`config.mk`:
```
export PLATFORM = ihp-sg13g2
export DESIGN_NAME = qspi_rx_latency_align
export DESIGN_NICKNAME = d
export VERILOG_FILES = /design/src/rtl/qspi_rx_latency_align.sv
export SDC_FILE = /design/constraint.sdc
export NUM_CORES = 1
export LEC_CHECK = 0
export ABC_AREA = 1
export BUFFER_PORTS_ARGS = -buffer_cell sg13g2_buf_2
export CORE_UTILIZATION = 54
export CTS_CLUSTER_DIAMETER = 30
export DETAILED_ROUTE_END_ITERATION = 6
export PLACE_DENSITY = 0.8
export SLEW_MARGIN = 40
export SYNTH_ARGS = -nofsm -noshare
export SYNTH_HDL_FRONTEND = slang
export SYNTH_SLANG_ARGS = --single-unit
```
`constraint.sdc`:
```
create_clock -name clk -period 2.9 [get_ports clk]
set_input_delay 0.435 -clock clk [delete_from_list [all_inputs] [get_ports clk]]
set_output_delay 0.435 -clock clk [all_outputs]
set_load 0.1 [all_outputs]
```
`src/rtl/qspi_rx_latency_align.sv`:
```
// QSPI read-data realignment: delays each sample request by a strapped latency and packs beats into words.
// Latency: word_valid pulses the cycle after the edge that captures the last beat (L clocks after its request).
// Backpressure: none; sample_req accepted every cycle. Runtime latency writes need define QSPI_RX_LAT_WR_EN.
module qspi_rx_latency_align #(
    parameter int DATA_W    = 4,
    parameter int WORD_W    = 8,
    parameter int MAX_LAT   = 7,
    parameter int LAT_W     = 3,
    parameter bit MSB_FIRST = 1'b1
) (
    input  logic              clk,
    input  logic              rst_n,
    input  logic [LAT_W-1:0]  strap_lat,
    input  logic              sample_req,
    input  logic              abort,
    input  logic [DATA_W-1:0] qspi_data_in,
    output logic [WORD_W-1:0] word_out,
    output logic              word_valid,
    output logic              busy,
    output logic [LAT_W-1:0]  latency
`ifdef QSPI_RX_LAT_WR_EN
    ,
    input  logic              lat_wr_en,
    input  logic [LAT_W-1:0]  lat_wr_data,
    output logic              lat_wr_err
`endif
);

    localparam int BEATS = WORD_W / DATA_W;
    localparam int CNT_W = (BEATS > 1) ? $clog2(BEATS) : 1;

    function automatic logic [LAT_W-1:0] clamp_lat(input logic [LAT_W-1:0] v);
        return (v > LAT_W'(MAX_LAT)) ? LAT_W'(MAX_LAT) : v;
    endfunction

    logic [LAT_W-1:0]   lat_q;
    logic [LAT_W-1:0]   lat_eff;
    logic [MAX_LAT-1:0] dl_q, dl_next, lat_mask;
    logic               capture, capture_dl;
    logic [CNT_W-1:0]   cnt_q, cnt_next;
    logic [WORD_W-1:0]  partial_q, partial_next, assembled, data_ext, word_next;
    logic               valid_next, busy_next;

`ifdef QSPI_RX_LAT_WR_EN
    logic wr_accept;
    logic err_next;

    assign wr_accept = lat_wr_en && !busy;
    assign err_next  = lat_wr_en && busy;
    // A same-cycle request must already see the newly written latency.
    assign lat_eff   = wr_accept ? clamp_lat(lat_wr_data) : lat_q;
`else
    assign lat_eff   = lat_q;
`endif

    assign latency = lat_q;

    // Strap pins turn into data pins at reset release, so this flop only samples while rst_n is low.
    always_ff @(posedge clk) begin
        if (!rst_n) begin
            lat_q <= clamp_lat(strap_lat);
`ifdef QSPI_RX_LAT_WR_EN
        end else if (wr_accept) begin
            lat_q <= clamp_lat(lat_wr_data);
`endif
        end
    end

    always_comb begin
        lat_mask   = '0;
        capture_dl = 1'b0;
        for (int i = 0; i < MAX_LAT; i++) begin
            lat_mask[i] = (LAT_W'(i) < lat_eff);
            if (lat_eff == LAT_W'(i + 1)) begin
                capture_dl = dl_q[i];
            end
        end
    end

    // Bits shifted past the tap are already consumed; masking keeps busy honest.
    assign capture = (lat_eff == '0) ? sample_req : capture_dl;
    assign dl_next = abort ? '0 : (((dl_q << 1) | MAX_LAT'(sample_req)) & lat_mask);

    assign data_ext  = WORD_W'(qspi_data_in);
    assign assembled = MSB_FIRST ? ((partial_q << DATA_W) | data_ext)
                                 : ((partial_q >> DATA_W) | (data_ext << (WORD_W - DATA_W)));

    always_comb begin
        cnt_next     = cnt_q;
        partial_next = partial_q;
        word_next    = word_out;
        valid_next   = 1'b0;
        if (abort) begin
            cnt_next     = '0;
            partial_next = '0;
        end else if (capture) begin
            if (cnt_q == CNT_W'(BEATS - 1)) begin
                cnt_next     = '0;
                partial_next = '0;
                word_next    = assembled;
                valid_next   = 1'b1;
            end else begin
                cnt_next     = cnt_q + 1'b1;
                partial_next = assembled;
            end
        end
        busy_next = (|dl_next) || (cnt_next != '0);
    end

    always_ff @(posedge clk or negedge rst_n) begin
        if (!rst_n) begin
            dl_q       <= '0;
            cnt_q      <= '0;
            partial_q  <= '0;
            word_out   <= '0;
            word_valid <= 1'b0;
            busy       <= 1'b0;
        end else begin
            dl_q       <= dl_next;
            cnt_q      <= cnt_next;
            partial_q  <= partial_next;
            word_out   <= word_next;
            word_valid <= valid_next;
            busy       <= busy_next;
        end
    end

`ifdef QSPI_RX_LAT_WR_EN
    always_ff @(posedge clk or negedge rst_n) begin
        if (!rst_n) begin
            lat_wr_err <= 1'b0;
        end else begin
            lat_wr_err <= err_next;
        end
    end
`endif

endmodule

```
# [After elaboration in Yosys (flattened, before gate mapping)]
# Cells that the tools add are included.
[classes] addsub=1 multipliers=0 n_div=0 n_lt_le_gt_ge=7 eq_ne=7 shifts=0 n_mux=18 bitwise_logic=4 n_reduce_logical=5
[op_table] operator="1-bit 2-to-1 mux" count=14
[op_table] operator="3-bit equality test (second input constant)" count=4
[op_table] operator="4-bit 2-to-1 mux" count=3
[op_table] operator="3-bit < comparator (first input constant)" count=3
[op_table] operator="8-bit by 4-bit bitwise OR with 8-bit output" count=1
[op_table] operator="7-bit AND" count=1
[op_table] operator="7-bit 2-to-1 mux" count=1
[op_table] operator="7-bit by 1-bit bitwise OR with 7-bit output" count=1
[op_table] operator="7-bit OR reduction" count=1
[op_table] operator="3-bit by 2-bit equality test with 1-bit output (second input constant)" count=2
[op_table] operator="1-bit by 3-bit < comparator with 1-bit output (first input constant)" count=2
[op_table] operator="2-bit by 3-bit < comparator with 1-bit output (first input constant)" count=2
[op_table] operator="3-bit by 1-bit equality test with 1-bit output (second input constant)" count=1
[op_table] operator="3-bit logical NOT" count=1
[op_table] operator="3-bit AND reduction" count=1
[op_table] operator="2-bit nonzero test" count=1
[op_table] operator="1-bit adder (second input constant)" count=1
[op_table] operator="1-bit logical OR" count=1
[op_table] operator="1-bit NOT" count=1
[totals] register_bits=25 latchBits=0 ram_bits=0 mem_bits_ro=0 n_memories=0

# [Depth between registers and ports, before layout]
# Gate-level depths: netlist of the first run.
[depth] word_depth=12 depth_mapped=11

# [Worst setup path before layout of the first run]
# OpenSTA, ideal clock, no wires.
[synth_path] path_type="register to register" start="register lat_q[2] (netlist: latency[2])" end="register partial_q[1]" setup_ns=0.128 arrival_time_ns=1.225 required_time_ns=2.772 path_slack_ns=1.546 path_stages_with_launch=10 path_cell_list="dfrbpq_1 -> nor2_2 -> nand3_1 -> nand2_1 -> nor2b_2 -> nand2_2 -> buf_8 -> nor2_2 -> nand2_1 -> o21ai_1"
[synth_between] elab_chain_len=10
[synth_rtl] element="from (decl)" line_no="36" rtl="logic [LAT_W-1:0] lat_q;"
[synth_rtl] element="from (signal assigned)" line_no="61" rtl="lat_q <= clamp_lat(strap_lat);"
[synth_rtl] element="3-bit by 1-bit equality test with 1-bit output" line_no="74" rtl="if (lat_eff == LAT_W'(i + 1)) begin"
[synth_rtl] element="1-bit 2-to-1 mux (7 in series)" line_no="74"
[synth_rtl] element="1-bit 2-to-1 mux *" line_no="81" rtl="assign capture = (lat_eff == '0) ? sample_req : capture_dl;"
[synth_rtl] element="2-bit nonzero test (no source line) *"
[synth_rtl] element="to (signal assigned)" line_no="121" rtl="partial_q <= partial_next;"
[synth_rtl] element="to (decl)" line_no="41" rtl="logic [WORD_W-1:0] partial_q, partial_next, assembled, data_ext, word_next;"
# Mark *: on every way between the ends. The rest lies on a longest branch, timed or not.
# A chain may end at the register's enable or synchronous reset.

# [Worst setup path in the final report of the first run]
[layout_path] start="register lat_q[2] (netlist: latency[2])" end="output latency[2]"
[layout_lines] element="to (decl)" line_no="20" rtl="output logic [LAT_W-1:0] latency"
# No word-level cell between the ends.

==> results.md, run 1 <==
* Status: complete, no violations
* Post-synth top area share at 0.5809
* # clock sinks at 25
* Final nets at 178
* Max-fanout violation count at 0
* Mean Syn Cell Area at 16.22 um2
* DIE AREA at 9503 um2
* Worst reg2reg startpoint: latency[2]
* Clock transition at path regs at 0.07 ns
* RSZ-0062 raised after global routing: false
* Top_reg_cell synth: dfrbpq_1
* Pin count of the biggest net entering global routing at 9
* Clock Path Buffers at 2
* Worst Hold Class: reg -> reg
* Post-layout util at 0.6439
* Pwr dens at 342.4 nW/um2
* Hold Fails Final Rpt at 0
* DIE HEIGHT at 97.49 um
* CP Cell Sequence: buf_2
* Worst vdd ir at 3.688 mV
* Fraction of layout cells with a size suffix above 1 at 0.2262
* Commonest cells post-synth: 31 x nand2_1, 25 x dfrbpq_1, 13 x inv_1
* Max_cap viols at 0
* Initial antenna violation count at 0
* Arr. time, crit path at 0.79 ns
* Detail Route Antenna Nets at 0
* Critical-path top delay cell: dfrbpq_1
* Clock Tree Root: buf_2
* Clock Skew at 0.006116 ns
* Clock Latency Late Sink at 0.20 ns
* CP required at 2.47 ns
* Largest area contributor in the netlist: dfrbpq_1
* First-pass DRT Iterations at 4
* Vias in the first global route at 955
* Register bit total from synthesis at 25
* Delay-heaviest family, CP: flip-flops
* Mapped cell area at 2108 um2
* Final min period at 1.225 ns
* H-tree Lvls at 2
* Cell with the most instances after synthesis: nand2_1
* Cell variety after synth at 20
* Vias post-DR at 933
* Post-DP Area at 2350 um2
* TritonCTS clock tree: built
* Floorplan row count at 16
* Overall power at 0.0008256 W
* Period utilization at 0.4225
* R2R depth at 10
* ANT cells at 0
* Register area at 1225 um2
* Starting Density at 0.5630
* Mean routed wirelength per cell at 20.42 um
* Seq/Total Area, Yosys at 0.5809
* Final WL at 3430 um
* GR Util All Layers at 0.05805
* Post-route DRC at 0
* Well Taps at 0
* First-pass GRT wire length at 5853 um
* Grt ovf at 0
* Hold buffers post-CTS at 0
* Width of the chip at 97.49 um
* Worst slew pin tran at 0.2231 ns
* Post-cts resize count at 0
* Mapped Cells at 130
* Slew margin rel. at 0.9110
* Fmax at 816.2 MHz
* I/O Buffers at 23
* P_leak at 90.99 nW
* Cell area after layout at 2411 um2
* Critical Path Max Stage Delay at 0.31 ns
* Number of fill cells at 211
* Core area at 3745 um2
* CP Depth at 1
* Cts bufs inserted at 5
* RePlAce Congestion at 0.4731
* Synthesis-to-layout area growth at 14.37%
* WS Path Type: reg -> out
* Slew Viols, Final at 0
* Buf/Inv on CP at 1
* Area used by multi-input combinational logic at 740.3 um2
* DRT iter0 DRCs at 61
* # IOs at 24
* Nature of the critical path endpoint: primary output
* Ys Warns at 1
* Fin Setup TNS at 0 ns
* Crit path to: latency[2]
* CP Max Fanout at 7
* Setup crit start: latency[2]
* Top post-synthesis cells by area: dfrbpq_1 58%, nand2_1 11%, nand4_1 5.7%
* Via density at 5.554
* FF-to-FF setup slack at 1.70 ns
* Reg-to-reg endpoint: word_out[3]
* Final setup viols at 0
* Post-CTS Setup Bufs at 0
* Setup crit start kind: flip-flop
* Post-DP HPWL at 2790 um
==> per-layer routing <==
layer | vias up | wire length, um | track usage
Metal1 | 515 | - | -
Metal2 | 412 | 1987 | 0.1556
Metal5 | - | 0 | 0
Metal3 | 6 | 1425 | 0.08590
Metal4 | 0 | 16 | 0
==> layout make-up <==
| type | instances | share of cell area |
|---|---|---|
| clock buffers | 5 | 0.01881 |
| clock inverters | 3 | 0.006772 |
| flip-flops and latches | 25 | 0.5079 |
| repair buffers | 32 | 0.1136 |
| inverters | 15 | 0.03687 |
| tie cells | 3 | 0.009029 |
| multi-input cells | 85 | 0.3070 |
==> power by group <==
group	internal, W	total [W]	switching (W)
clock	0.0000377	0.000108	0.0000703
sequential	0.000514	0.000530	0.0000162
combinational	0.0000374	0.000187	0.000150
total	0.000589	0.000826	0.000236
==> stage by stage <==
step | setup slack, ns | hold slack [ns] | std cells
floorplan | 1.546 | 0.2630 | 132
global placement | 1.648 | 0.2742 | 160
detailed placement | 1.619 | 0.2776 | 160
CTS | 1.653 | 0.2969 | 168
global route | 1.596 | 0.3151 | 168
finish | 1.675 | 0.2931 | 168
==> placed cells by master, fill, tap and decap left out <==
master,synthesis,final
o21ai_1,4,4
buf_2,1,28
nand3b_1,2,2
nand2_2,5,5
inv_1,13,16
nand3_1,12,12
inv_2,1,1
buf_1,2,9
tiehi,1,3
dfrbpq_1,25,25
nand2_1,31,31
inv_4,1,1
a21oi_1,4,4
nor2_1,10,10
nand4_1,11,11
nor2b_2,1,1
nor3_1,2,2
nor2b_1,1,1
nor2_2,2,2
==> logic make-up (layout without fill, tap and decap cells) <==
logic type,count (synthesis),in the layout,share of synthesized area
flip-flops,25,25,0.5809
buffers and inverters,19,55,0.06454
other,1,3,0.003442
AND/OR/NAND/NOR,77,77,0.3167
AO/OA/AOI/OAI,8,8,0.03442
==> how the worst min path moves through the flow <==
| stage | end | cells after the start | start |
|---|---|---|---|
| floorplan | dl_q[1] | 2 | dl_q[0] |
| global placement | word_out[1] | 2 | word_out[1] |
| detailed placement | word_out[0] | 2 | word_out[0] |
| CTS | word_out[0] | 2 | word_out[0] |
| global route | word_out[5] | 2 | word_out[5] |
| finish | word_out[1] | 2 | word_out[1] |
==> state kept, by name, indices dropped and copies added, names as in the netlist <==
name,cells
busy,1
cnt_q,1
dl_q,7
latency,3
partial_q,4
word_out,8
word_valid,1
Power figures use the tool's default switching activity.
==> inputs of run 2 (changes only) <==
--- a/config.mk
+++ b/config.mk
@@ -7,10 +7,10 @@
 export LEC_CHECK = 0
 export ABC_AREA = 1
 export BUFFER_PORTS_ARGS = -buffer_cell sg13g2_buf_2
-export CORE_UTILIZATION = 54
+export CORE_UTILIZATION = 49
 export CTS_CLUSTER_DIAMETER = 30
 export DETAILED_ROUTE_END_ITERATION = 6
-export PLACE_DENSITY = 0.8
+export PLACE_DENSITY = 0.77
 export SLEW_MARGIN = 40
 export SYNTH_ARGS = -nofsm -noshare
 export SYNTH_HDL_FRONTEND = slang
==> constraint.sdc (replaced) <==
create_clock -name clk -period 1.1 [get_ports clk]
set_input_delay 0.165 -clock clk [delete_from_list [all_inputs] [get_ports clk]]
set_output_delay 0.165 -clock clk [all_outputs]
set_load 0.1 [all_outputs]
==> run 2 against run 1 <==
  * Global-route usage decreased by 0.22 points
  * Critical endpoint is now word_out[0]
  * Non-clock buffer count is 11 higher
  * Hold slack lost 0.18 ns
==> results.md, run 2 (synthesized netlist as in run 1, its figures left out) <==
* Hold Fails Final Rpt at 0
* Max-fanout violation count at 0
* Core area at 3948 um2
* Slew margin rel. at 0.9095
* ANT cells at 0
* First-pass DRT Iterations at 4
* Grt ovf at 0
* First-pass GRT wire length at 5882 um
* RSZ-0062 raised after global routing: true
* Width of the chip at 100.6 um
* Mean routed wirelength per cell at 21.08 um
* Post-DP HPWL at 2833 um
* Post-layout util at 0.6576
* Max_cap viols at 0
* WS Path Type: reg -> reg
* Placed insts at 161
* Cts bufs inserted at 5
* Top flop regs: word_out: 8 flops, dl_q: 7 flops, partial_q: 4 flops
* Largest register by flop count: word_out
* Status: complete, no violations
* Initial antenna violation count at 0
* DRT iter0 DRCs at 54
* DIE HEIGHT at 100.6 um
* Post-route DRC at 0
* I/O Buffers at 23
* Vias post-DR at 1003
* Most frequent cells in the layout: 29 x buf_2, 22 x dfrbpq_1, 21 x nand2_1
* Final WL at 3774 um
* RePlAce Congestion at 0.4581
* Pin count of the biggest net entering global routing at 9
* # IOs at 24
* Worst Hold Class: in -> reg
* Detail Route Antenna Nets at 0
* Vias in the first global route at 995
* TritonCTS clock tree: built
* Fin Setup TNS at 0 ns
* CP Max Fanout at 8
* Slew Viols, Final at 0
* Clock Skew at 0.009692 ns
* # clock sinks at 25
* Post-route insts no fill at 179
* Clock Latency Late Sink at 0.21 ns
* Final min period at 1.069 ns
* Final setup viols at 0
* Nature of the critical path endpoint: flip-flop
* Via density at 5.603
* Most common cell after layout, fill and taps aside: buf_2
* Fraction of layout cells with a size suffix above 1 at 0.3352
* H-tree Lvls at 2
* P_leak at 100.1 nW
* Floorplan row count at 16
* DIE AREA at 10120 um2
* Well Taps at 0
* Worst slew pin tran at 0.2269 ns
* CP required at 1.19 ns
* Worst vdd ir at 6.950 mV
* Setup crit start kind: flip-flop
* Overall power at 0.002241 W
* Clock transition at path regs at 0.08 ns
* Arr. time, crit path at 1.16 ns
* Hold buffers post-CTS at 0
* Clock Tree Root: buf_2
* Pwr dens at 863.1 nW/um2
* Clock Path Buffers at 2
* GR Util All Layers at 0.05590
* Final nets at 189
* Synthesis-to-layout area growth at 23.15%
* Period utilization at 0.9721
* Starting Density at 0.5340
* Largest register FFs at 8
* Fmax at 935.1 MHz
## run 2: where the power goes
| part | internal (W) | switching [W] | total [W] |
|---|---|---|---|
| clock | 0.0000997 | 0.000195 | 0.000295 |
| combinational | 0.000130 | 0.000409 | 0.000539 |
| sequential | 0.00136 | 0.0000486 | 0.00141 |
## run 2: worst max-delay path, stage by stage, from the launching register on
cell and delay (ns):
dfrbpq_2 0.23, buf_8 0.09, nand2_2 0.05, nor2b_1 0.06, nor2_1 0.04, nand2_1 0.04, nand2_2 0.06, nand2_2 0.06
buf_4 0.11, nand4_1 0.13, nand2_2 0.06
## run 2: cell type report
type / instances / area (um2)
clock inverters: 3 / 16.33
flip-flops and latches: 25 / 1230
fillers: 199 / 1352
clock buffers: 5 / 45.36
tie cells: 3 / 21.77
repair buffers: 43 / 402.8
inverters: 15 / 92.53
multi-input cells: 85 / 787.4
## run 2: worst paths after layout
check / start / endpoint / slack (ns) / cells past startpoint
max in group asynchronous: rst_n / word_out[0] / 0.63 / 2
setup / recovery: latency[2] / word_out[0] / 0.03 / 10
hold reg to reg: word_out[6] / word_out[6] / 0.30 / 2
hold / removal: abort / dl_q[1] / 0.11 / 2
min in group asynchronous: rst_n / dl_q[2] / 0.17 / 1
setup reg to reg: latency[2] / word_out[0] / 0.03 / 10
## run 2: stage by stage
step | area [um2] | hold WS (ns) | worst slack (ns)
2_1_floorplan | 2130 | 0.2303 | -0.04008
3_3_place_gp | 2364 | 0.2753 | 0.08930
3_5_place_dp | 2364 | 0.2771 | 0.001005
4_1_cts | 2429 | 0.1085 | 0.009245
5_1_grt | 2596 | 0.09620 | -0.07354
6_report | 2596 | 0.1143 | 0.03065
## run 2: layer usage
metal	up-vias	routed length (um)	track usage
Metal1	540	-	-
Metal3	20	1707	0.09077
Metal5	-	0	0
Metal4	0	103	0
Metal2	443	1963	0.1385
## run 2: timing repair
item / CTS / global route
pin swaps: 0 / 4
resized for setup: 2 / 16
setup buffers: 0 / 10
endpoints found under the setup margin: 5 / 13
